<file path="config.mk">
export PLATFORM = asap7
export DESIGN_NAME = hazard_ctrl_id_ex
export DESIGN_NICKNAME = d
export VERILOG_FILES = /design/src/rtl/mips_pipe_pkg.sv /design/src/rtl/sat_counter.sv /design/src/rtl/hazard_ctrl_id_ex.sv
export SDC_FILE = /design/constraint.sdc
export NUM_CORES = 1
export LEC_CHECK = 0
export ABC_AREA = 0
export BUFFER_PORTS_ARGS = -buffer_cell BUFx2_ASAP7_75t_R
export CORE_MARGIN = 1
export CORE_UTILIZATION = 35
export CORNER = TC
export CTS_CLUSTER_SIZE = 24
export DETAILED_ROUTE_END_ITERATION = 16
export PLACE_DENSITY = 0.62
export SLEW_MARGIN = 20
export SYNTH_ARGS = -nofsm -noshare
export SYNTH_HDL_FRONTEND = slang
export SYNTH_SLANG_ARGS = --single-unit
</file>
<file path="constraint.sdc">
# times in ps, capacitances in fF
create_clock -name clk -period 430 [get_ports clk]
set_input_delay 64.5 -clock clk [delete_from_list [all_inputs] [get_ports clk]]
set_output_delay 64.5 -clock clk [all_outputs]
set_load 0.5 [all_outputs]
</file>
<file path="src/rtl/mips_pipe_pkg.sv">
// Shared definitions for the 5-stage MIPS pipeline control logic.
// State encoding, register constants and the IF/ID flush NOP.
package mips_pipe_pkg;

  typedef enum logic {
    RUN   = 1'b0,
    STALL = 1'b1
  } hz_state_e;

  localparam logic [4:0]  REG_ZERO  = 5'd0;
  localparam logic [31:0] NOP_INSTR = 32'h0000_0000;

endpackage

</file>
<file path="src/rtl/sat_counter.sv">
// Saturating up-counter with synchronous clear.
// Holds at all-ones instead of wrapping.
module sat_counter #(
  parameter int CNT_W = 16
) (
  input  logic             clk,
  input  logic             clr,
  input  logic             inc,
  output logic [CNT_W-1:0] count
);

  localparam logic [CNT_W-1:0] MAX = '1;

  always_ff @(posedge clk) begin
    if (clr)
      count <= '0;
    else if (inc && count != MAX)
      count <= count + 1'b1;
  end

endmodule

</file>
<file path="src/rtl/hazard_ctrl_id_ex.sv">
// ID/EX hazard control: load-use stalls and taken-branch flushes.
// Outputs are combinational on the current inputs and FSM state.
module hazard_ctrl_id_ex
  import mips_pipe_pkg::*;
#(
  parameter int LOAD_STALL = 1,
  parameter int CNT_W      = 16
) (
  input  logic             clk,
  input  logic             reset,
  input  logic [4:0]       i_ifid_rs,
  input  logic [4:0]       i_ifid_rt,
  input  logic [4:0]       i_idex_rt,
  input  logic             i_idex_memRead,
  input  logic             i_exmem_branch,
  input  logic             i_exmem_zero,
  output logic             o_pc_write,
  output logic             o_ifid_write,
  output logic             o_idex_bubble,
  output logic             o_ifid_flush,
  output logic             o_exmem_flush,
  output logic             o_pc_src,
  output logic [CNT_W-1:0] o_stall_count,
  output logic [CNT_W-1:0] o_flush_count
);

  localparam logic [2:0] REM_INIT = 3'(LOAD_STALL - 1);

  hz_state_e  state;
  logic [2:0] rem;
  logic       hz;
  logic       tk;
  logic       stall_cyc;

  assign hz = i_idex_memRead
           && (i_idex_rt != REG_ZERO)
           && (i_idex_rt == i_ifid_rs
            || i_idex_rt == i_ifid_rt);

  assign tk = i_exmem_branch && i_exmem_zero;

  // A taken branch makes the stalled instruction wrong-path.
  assign stall_cyc = !tk && (state == STALL || hz);

  always_comb begin
    o_pc_write    = 1'b1;
    o_ifid_write  = 1'b1;
    o_idex_bubble = 1'b0;
    o_ifid_flush  = 1'b0;
    o_exmem_flush = 1'b0;
    o_pc_src      = 1'b0;
    if (reset) begin
      o_pc_write    = 1'b0;
      o_ifid_write  = 1'b0;
      o_idex_bubble = 1'b1;
      o_ifid_flush  = 1'b1;
    end else if (tk) begin
      o_pc_src      = 1'b1;
      o_idex_bubble = 1'b1;
      o_ifid_flush  = 1'b1;
      o_exmem_flush = 1'b1;
    end else if (stall_cyc) begin
      o_pc_write    = 1'b0;
      o_ifid_write  = 1'b0;
      o_idex_bubble = 1'b1;
    end
  end

  always_ff @(posedge clk) begin
    if (reset) begin
      state <= RUN;
      rem   <= '0;
    end else if (tk) begin
      state <= RUN;
      rem   <= '0;
    end else if (state == STALL) begin
      rem <= rem - 3'd1;
      if (rem == 3'd1)
        state <= RUN;
    end else if (hz && LOAD_STALL > 1) begin
      state <= STALL;
      rem   <= REM_INIT;
    end
  end

  sat_counter #(.CNT_W(CNT_W)) u_stall_cnt (
    .clk   (clk),
    .clr   (reset),
    .inc   (!reset && stall_cyc),
    .count (o_stall_count)
  );

  sat_counter #(.CNT_W(CNT_W)) u_flush_cnt (
    .clk   (clk),
    .clr   (reset),
    .inc   (!reset && tk),
    .count (o_flush_count)
  );

endmodule
</file>
==> metrics.md, run 1 <==
| Metric | Value |
|---|---|
| Number of nets in the layout | 304 |
| Vias in the first global route | 1944 |
| Detail Placement HPWL | 398 um |
| # setup viols final | 0 |
| PortBufs | 57 |
| Library cells used by synthesis | 28 |
| Leakage | 30.8 nW |
| Clk sinks | 36 |
| Max-slew headroom | 64.9% |
| Crit path capture type | flop |
| Post-cts resize count | 0 |
| Core Area | 77.0 um^2 |
| Clock slew seen by the registers of the worst setup and hold paths | 34 ps |
| Combinational Power Share | 9.2% |
| Max Slew Vio Count | 0 |
| Iter 0 DRT Violations | 51 |
| Worst-margin pin slew | 112 ps |
| Finished Layout Cells | 348 |
| # Max-Cap Violations | 0 |
| Routability cong. | 0.543 |
| Remaining antenna violation count after routing | 0 |
| Multi-input combinational cell area | around 15 um^2 |
| Area post-placement | between 30 and 40 um^2 |
| Placed cell count | 341 |
| Delay-heaviest family, CP | simple AND/OR/NAND/NOR gates |
| Gate Count Post-Synth | 227 |
| Switching Share | 23.1% |
| Full die area | 120 um^2 |
| Final wirelength | 508 um |
| Area grow syn2layout | 21.4% |
| PD cells | 4980 nW/um^2 |
| Clock latency on the worst-skew pair | roughly 52 ps |
| Internal Pwr Total | 0.000131 W |
| Antenna Cells | 0 |
| CTS Hold Bufs | 0 |
| Die X-Extent | 11.0 um |
| Total I/O pin count | 58 |
| CP max stage delay | slightly above 70 ps |
| Drt via density | between 5 and 6 |
| Worst-path maximum fanout | 15 |
| Worst Path Arrival | ~400 ps |
| Post-layout util | 44.4% |
| Synth Register Bits | 36 |
| Critical path buffers and inverters | 0 |
| Highest-delay cell along the critical path | DFFHQNx1 |
| Final setup TNS | 0 ps |
| Initial core utilization | 36.6% |
| Num CTS Buffers | 5 |
| Synth Cell Area | roughly 28 um^2 |
| Most common cell after layout, fill and taps aside | BUFx2 |
| Clk_skew | between 5 and 6 ps |
| CTS tree | done |
| Die Ht | 11.0 um |
| Residual DRC | 0 |
| Grt ovf | 0 |
| Syn_nets | 247 |
| H-tree depth | 2 |
| Sequential Area | 10.5 um^2 |
| Final Instance Area | 34.2 um^2 |
| Overall power | 0.000170 W |
| Max Fclk | 2790 MHz |
| Share of cells above drive strength 1 | about 36% |
| Psw | 0.0000393 W |
| CP cell instances | OR5x1, OR4x1, OAI21x1, NOR3x1, XNOR2x2, AND2x2 |
| Yosys synthesis warning count | 1 |
| DRT Pass-1 Iters | 2 |
| Clock network fraction of total power | 32.7% |
| Post-CTS Setup Inserts | 0 |
| Global-route wire length before repair | 838 um |
| Final min period | approximately 360 ps |
| CP Class | flop to flop |
| Hold crit path type | primary input to flop |
| Sequential power share | 58.2% |
| Avg Inst Size Synth | 0.124 um^2 |
| Gr usage total | 5.29% |
| Sequential share of the synthesized area | a little under two fifths |
| Status | complete, no violations |
| Site Rows | 32 |
| Count of final hold-check violations | 0 |
| CTS Root Buffer Type | BUFx2 |
| Startpoint type of the worst setup path | flop |
| WL/cell | 1.46 um |
| Tcrit/Tclk final | a little over four fifths |
| RSZ-0062 raised after global routing | false |
| Filler instances | between 400 and 500 |
| Most frequent cells in the layout | BUFx2, INVx1, DFFHQNx1 |
| Max VDD drop | 1.07 mV |
| Largest net degree at the start of global routing | 27 |
| Clk buf depth | 2 |
| Total number of vias | 2022 |
| Data required, critical path | 475 ps |
-- flip-flops by register name, summed over array words and instances, names as in the netlist --
| signal | count |
|---|---|
| u_flush_cnt.count | 16 |
| state | 1 |
| rem | 3 |
| u_stall_cnt.count | 16 |
-- kinds of logic after synthesis --
group / synth area share (%)
AND/OR/NAND/NOR: 31.4
flip-flops: 37.2
XOR/XNOR: 9.67
buffers and inverters: 9.26
AO/OA/AOI/OAI: 12.4
-- metal layers --
metal	GRT usage, %	vias up	wire (um)
M5	2.50	0	26
M7	0	-	0
M4	3.04	32	50
M3	9.92	97	229
M6	0	0	0
M2	10.6	1030	202
M1	-	863	-
-- final timing paths --
path | startpoint | end | slack, ps | depth (start not counted)
max | u_flush_cnt.count[3]$_SDFFE_PP0P_ | u_flush_cnt.count[4]$_SDFFE_PP0P_ | 72 | 6
min | reset | u_flush_cnt.count[15]$_SDFFE_PP0P_ | 44 | 2
max reg2reg | u_flush_cnt.count[3]$_SDFFE_PP0P_ | u_flush_cnt.count[4]$_SDFFE_PP0P_ | 72 | 6
min reg2reg | u_stall_cnt.count[8]$_SDFFE_PP0P_ | u_stall_cnt.count[8]$_SDFFE_PP0P_ | 56 | 1
-- power groups by stage --
stage	combinational (W)	clock [W]	sequential, W
3_5_place_dp	0.0000157	0	0.000103
4_1_cts	0.0000157	0.0000572	0.0000990
5_1_grt	0.0000163	0.0000604	0.0000990
6_report	0.0000156	0.0000556	0.0000990
3_3_place_gp	0.0000156	0	0.000103
2_1_floorplan	0.0000104	0	0.000103
-- area by class of cell --
type / instances / area share, %
Sequential cell: 36 / 30.7
Timing Repair Buffer: 59 / 12.7
Tap cell: 64 / 5.46
Multi-Input combinational cell: 141 / 44.1
Inverter: 41 / 5.24
Clock buffer: 7 / 1.88
-- stage by stage --
step,setup slack (ps),hold WS (ps)
6_report,71.9,44.4
5_1_grt,60.0,39.1
4_1_cts,71.1,40.6
3_5_place_dp,71.0,57.3
3_3_place_gp,78.5,57.5
2_1_floorplan,102,54.1
-- cell usage after synthesis (all sizes together) --
master,number,area [um^2]
AND2,6,0.525
AND3,21,1.87
AND4,2,0.204
AO21,17,1.49
AOI21,5,0.583
AOI211,1,0.175
AOI221,1,0.204
BUF,9,0.816
DFFHQN,36,10.5
INV,41,1.79
NAND2,19,1.72
NAND3,1,0.292
NOR2,10,0.875
NOR3,3,0.481
OA21,2,0.204
OA211,3,0.350
OA33,1,0.146
OAI21,3,0.350
OR2,3,0.262
OR3,11,0.962
OR4,6,0.612
OR5,9,1.05
XNOR2,6,0.962
XOR2,11,1.76
(Power assumes the default switching activity.)
==> run 2, diff against run 1 <==
--- a/config.mk
+++ b/config.mk
@@ -12,7 +12,7 @@
 export CORNER = TC
 export CTS_CLUSTER_SIZE = 24
 export DETAILED_ROUTE_END_ITERATION = 16
-export PLACE_DENSITY = 0.62
+export PLACE_DENSITY = 0.64
 export SLEW_MARGIN = 20
 export SYNTH_ARGS = -nofsm -noshare
 export SYNTH_HDL_FRONTEND = slang
==> constraint.sdc (replaced) <==
# times in ps, capacitances in fF
create_clock -name clk -period 299 [get_ports clk]
set_input_delay 44.85 -clock clk [delete_from_list [all_inputs] [get_ports clk]]
set_output_delay 44.85 -clock clk [all_outputs]
set_load 0.5 [all_outputs]
==> metrics.md, run 2 (synthesis gave the netlist of run 1 again) <==
| Metric | Value |
|---|---|
| Clk_skew | 7.17 ps (+1.80 ps) |
| WHS | 12.8 ps (-31.7 ps) |
| CP cell instances | OR5x1, OR4x1, NOR3x1, AOI211x1, BUFx6f, BUFx12f, AO21x1, OA211x2 |
| Final setup TNS | -4.70 ps (-4.70 ps) |
| Combinational Power Share | 10.0% (+0.8 points) |
| Clk buf depth | 2 (unchanged) |
| Worst-margin pin slew | 52.8 ps (-59.5 ps) |
| Remaining antenna violation count after routing | 0 (unchanged) |
| Data required, critical path | 349 ps (-126 ps) |
| Most common cell after layout, fill and taps aside | BUFx2 |
| Highest-delay cell along the critical path | DFFHQNx1 |
| Final wirelength | 529 um (+4.1%) |
| Count of final hold-check violations | 0 (unchanged) |
| Clock slew seen by the registers of the worst setup and hold paths | 38 ps (+4 ps) |
| Crit path capture type | flop |
| Vias in the first global route | 2077 (+6.8%) |
| Drt via density | 5.63 (-3.2%) |
| # Max-Cap Violations | 0 (unchanged) |
| Final worst slack | -3.60 ps (-75.5 ps) |
| Leakage | 39.5 nW (+28%) |
| WL/cell | 1.37 um (-5.9%) |
| Grt ovf | 0 (unchanged) |
| Clock network fraction of total power | 35.2% (+2.5 points) |
| Worst Path Arrival | 353 ps (-51 ps) |
| Post-layout util | 49.3% (+4.9 points) |
| H-tree depth | 2 (unchanged) |
| CP max stage delay | 60 ps (-12 ps) |
| Share of cells above drive strength 1 | 43.6% (+7.7 points) |
| Max-slew headroom | 83.5% (+19 points) |
| Total I/O pin count | 58 (unchanged) |
| Site Rows | 32 (unchanged) |
| Antenna Cells | 0 (unchanged) |
| Clock latency on the worst-skew pair | 55 ps (+3 ps) |
| PortBufs | 57 (unchanged) |
| Area grow syn2layout | 34.8% |
| Worst-path maximum fanout | 7 (-8) |
| Number of nets in the layout | 340 (+12%) |
| CTS tree | done |
| Die Ht | 11.0 um (unchanged) |
| Most frequent cells in the layout | BUFx2, INVx1, DFFHQNx1 |
| Clk sinks | 36 (unchanged) |
| Hold crit path type | primary input to flop |
| Max VDD drop | 2.22 mV (+110%) |
| Initial core utilization | 36.6% (unchanged) |
| WL M3 | 244 um (+6.6%) |
| Residual DRC | 0 (unchanged) |
| CP Class | flop to flop |
| RSZ-0062 raised after global routing | true |
| Max Fclk | 3300 MHz (+18%) |
| DR WL M4 | 52 um (+4.0%) |
| Delay-heaviest family, CP | simple AND/OR/NAND/NOR gates |
| M2 WL | 210 um (+4.0%) |
| DP Worst Slack | -8.24 ps (-79.3 ps) |
| R2r setup slk | -4 ps (-75 ps) |
| Largest net degree at the start of global routing | 15 (-44%) |
| Status | finished with violations |
| Startpoint type of the worst setup path | flop |
| CTS Root Buffer Type | BUFx2 |
| Routability cong. | 0.539 (-0.68%) |
| Max Slew Vio Count | 0 (unchanged) |
| PD cells | 6810 nW/um^2 (+37%) |
| Internal Pwr Total | 0.000196 W (+50%) |
| DRT Pass-1 Iters | 2 (unchanged) |
| CTS Hold Bufs | 0 (unchanged) |
| Gr usage total | 5.56% (+0.27 points) |
| Sequential power share | 54.8% (-3.4 points) |
| Switching Share | 24.3% (+1.3 points) |
| Critical path buffers and inverters | 2 (+2) |
| Final min period | 303 ps (-55.5 ps) |
| # setup viols final | 2 (+2) |
| Die X-Extent | 11.0 um (unchanged) |
| Iter 0 DRT Violations | 27 (-47%) |
| Total number of vias | 2166 (+7.1%) |
| Failing checks | negative setup slack |
| Psw | 0.0000629 W (+60%) |
| Full die area | 120 um^2 (unchanged) |
| Tcrit/Tclk final | 101% (+18 points) |
| Num CTS Buffers | 5 (unchanged) |
| Global-route wire length before repair | 899 um (+7.3%) |
| Core Area | 77.0 um^2 (unchanged) |
| Detail Placement HPWL | 433 um (+8.8%) |
| Biggest regs | u_flush_cnt.count (16), u_stall_cnt.count (16), rem (3) |
==> run 2: path summary, 6_finish.rpt <==
kind	cells after the start	startpoint	endpoint
max	8	u_stall_cnt.count[4]$_SDFFE_PP0P_	u_stall_cnt.count[10]$_SDFFE_PP0P_
min	2	reset	u_stall_cnt.count[14]$_SDFFE_PP0P_
max reg2reg	8	u_stall_cnt.count[4]$_SDFFE_PP0P_	u_stall_cnt.count[10]$_SDFFE_PP0P_
min reg2reg	1	u_flush_cnt.count[15]$_SDFFE_PP0P_	u_flush_cnt.count[15]$_SDFFE_PP0P_
==> run 2: area by class of cell <==
class                      instances  area, um^2
fill                             437        39.0
timing repair buffer              95        7.89
sequential                        36        10.5
multi-input combinational        141        15.1
inverter                          41        1.79
clock inverter                     1       0.117
tap                               64        1.87
clock buffer                       7       0.685
==> run 2: through the flow <==
step	power (W)	cells	area [um^2]
6_report	0.000259	385	38.0
2_1_floorplan	0.000164	227	28.2
3_3_place_gp	0.000174	371	36.5
4_1_cts	0.000260	382	37.5
3_5_place_dp	0.000174	371	36.5
5_1_grt	0.000265	385	38.0
==> run 2: layer usage <==
layer  GRT usage, %  up-vias  share of wire [%]
M1                -      936                  -
M2             12.1     1087                 40
M3             10.4      109                 46
M4             2.61       34                9.8
M5             2.06        0                4.0
M6                0        0                  0
M7                0        -                  0
==> run 2: power groups by stage <==
stage,clock (W),sequential [W],combinational (W)
floorplan,0,0.000149,0.0000151
global placement,0,0.000148,0.0000255
detailed placement,0,0.000148,0.0000257
CTS,0.0000924,0.000142,0.0000259
global route,0.0000966,0.000142,0.0000271
finish,0.0000911,0.000142,0.0000258
==> run 2: what timing repair did <==
item | CTS | global route
endpoints found under the setup margin | 11 | 20
pin swaps | 0 | 5
resized for setup | 0 | 2
setup buffers | 3 | 3
==> run 3, diff against run 2 <==
--- a/config.mk
+++ b/config.mk
@@ -8,11 +8,11 @@
 export ABC_AREA = 0
 export BUFFER_PORTS_ARGS = -buffer_cell BUFx2_ASAP7_75t_R
 export CORE_MARGIN = 1
-export CORE_UTILIZATION = 35
+export CORE_UTILIZATION = 48
 export CORNER = TC
 export CTS_CLUSTER_SIZE = 24
 export DETAILED_ROUTE_END_ITERATION = 16
-export PLACE_DENSITY = 0.64
+export PLACE_DENSITY = 0.81
 export SLEW_MARGIN = 20
 export SYNTH_ARGS = -nofsm -noshare
 export SYNTH_HDL_FRONTEND = slang
==> metrics.md, run 3 (synthesis gave the netlist of run 1 again) <==
| Metric | Value |
|---|---|
| Status | complete, no violations |
| Remaining antenna violation count after routing | 0 (unchanged) |
| Global-route wire length before repair | 905 um (+0.67%) |
| Area post-placement | 35.8 um^2 (-1.9%) |
| Startpoint type of the worst setup path | flop |
| Clk buf depth | 2 (unchanged) |
| Clk sinks | 36 (unchanged) |
| Clock slew seen by the registers of the worst setup and hold paths | 34 ps (-3 ps) |
| # setup viols final | 0 (-2) |
| Die Ht | 9.66 um (-12%) |
| Total number of vias | 2183 (+0.78%) |
| # Max-Cap Violations | 0 (unchanged) |
| Final worst slack | 0.864 ps (+4.46 ps) |
| Worst Path Arrival | 339 ps (-14 ps) |
| Detail Placement HPWL | 429 um (-0.97%) |
| Final wirelength | 528 um (-0.19%) |
| Full die area | 93.4 um^2 (-22%) |
| Grt ovf | 0 (unchanged) |
| Core Area | 57.6 um^2 (-25%) |
| Biggest regs | u_flush_cnt.count (16), u_stall_cnt.count (16), rem (3) |
| Total I/O pin count | 58 (unchanged) |
| Crit path from | u_stall_cnt.count[4]$_SDFFE_PP0P_ |
| Iter 0 DRT Violations | 24 (-11%) |
| Final min period | 298 ps (-4.46 ps) |
| Max Slew Vio Count | 0 (unchanged) |
| Max-slew headroom | 78.7% (-4.8 points) |
| CTS Root Buffer Type | BUFx2 |
| Worst-margin pin slew | 68.2 ps (+15.4 ps) |
| PD cells | 7120 nW/um^2 (+4.6%) |
| Max Fclk | 3350 MHz (+1.5%) |
| DRT Pass-1 Iters | 2 (unchanged) |
| CP Class | flop to flop |
| Residual DRC | 0 (unchanged) |
| Crit path capture type | flop |
| Final setup TNS | 0 ps (+4.70 ps) |
| Overall power | 0.000266 W (+2.8%) |
| FF-to-FF Start | u_stall_cnt.count[4]$_SDFFE_PP0P_ |
| Worst-path maximum fanout | 6 (-1) |
| Die X-Extent | 9.66 um (-12%) |
| Most common cell after layout, fill and taps aside | BUFx2 |
| Initial core utilization | 49.0% (+12 points) |
| Hold crit path type | primary input to flop |
| DP Worst Slack | -2.55 ps (+5.69 ps) |
| Most frequent cells in the layout | BUFx2, INVx1, DFFHQNx1 |
| Num CTS Buffers | 5 (unchanged) |
| Drt via density | 5.84 (+3.7%) |
| Share of cells above drive strength 1 | 43.1% (-0.53 points) |
| Area grow syn2layout | 32.4% |
| Tcrit/Tclk final | 99.7% (-1.5 points) |
| H-tree depth | 2 (unchanged) |
| Clock latency on the worst-skew pair | 53 ps (-2 ps) |
| WL/cell | 1.41 um (+2.7%) |
| Vias in the first global route | 2190 (+5.4%) |
| Data required, critical path | 339 ps (-10 ps) |
| CTS Hold Bufs | 0 (unchanged) |
| Leakage | 38.2 nW (-3.2%) |
| CTS tree | done |
| PortBufs | 57 (unchanged) |
| Number of nets in the layout | 337 (-0.88%) |
| Clk_skew | 5.00 ps (-2.16 ps) |
| Antenna Cells | 0 (unchanged) |
| Hold path start | reset |
| Site Rows | 28 (-13%) |
| Gr usage total | 7.65% (+2.1 points) |
| Routability cong. | 0.532 (-1.4%) |
| RSZ-0062 raised after global routing | true |
| Max VDD drop | 1.97 mV (-11%) |
| Depth of the worst hold-timing path | 3 (+1) |
| Final Instance Area | 37.3 um^2 (-1.7%) |
| Count of final hold-check violations | 0 (unchanged) |
| Largest net degree at the start of global routing | 15 (unchanged) |
| R2r worst-path depth | 7 (-1) |
[run 3: changes by cell type in the layout (fill, tap and decap cells not counted), sizes merged]
cell	change
BUF	-2
INV	-1
[run 3: worst paths after layout]
path	slack, ps	end
min	30	u_flush_cnt.count[15]$_SDFFE_PP0P_
min reg2reg	57	u_flush_cnt.count[15]$_SDFFE_PP0P_
max reg2reg	0.9	u_stall_cnt.count[13]$_SDFFE_PP0P_
max	0.9	u_stall_cnt.count[13]$_SDFFE_PP0P_
[run 3: timing repair]
action                                 in CTS  in global routing
endpoints found under the hold margin       0                  0
setup endpoints to repair                   2                 19
pin swaps                                   1                  4
setup buffers                               2                  4
resized for setup                           0                  1
gates cloned                                1                  0
[run 3: report_power, final]
group          internal, W  total [W]  switching (W)
Sequential        0.000142   0.000142    0.000000198
Clock            0.0000509  0.0000987      0.0000478
Combinational    0.0000140  0.0000251      0.0000111
Total             0.000207   0.000266      0.0000591
[run 3: area by class of cell]
cell class	instances	area [um^2]
multi-input cells	141	15.1
fillers	305	20.2
repair buffers	92	7.38
flip-flops and latches	36	10.5
inverters	41	1.79
well taps	56	1.63
clock buffers	8	0.889
[run 3: per-stage QoR]
step / hold WS (ps) / instances / utilization [%]
3_3_place_gp: 57.3 / 359 / 62.2
3_5_place_dp: 57.4 / 359 / 62.2
4_1_cts: 30.2 / 370 / 64.1
5_1_grt: 29.1 / 374 / 64.8
6_report: 30.4 / 374 / 64.8
2_1_floorplan: 54.1 / 227 / -
[run 3: worst max-delay path, cell delays in order, from the launching register on]
cell	delay (ps)
DFFHQNx1	60
OR5x1	54
OR4x1	43
NOR3x1	18
AOI211x1	26
BUFx6f	37
NAND3x2	17
AND3x2	30
[run 3: per-layer routing]
layer  GRT usage (%)  up-vias  wire [um]
M3              15.2      109        246
M6                 0        0          0
M5              3.07        0         30
M7                 0        -          0
M2              15.2     1113        190
M1                 -      931          -
M4              3.90       30         61
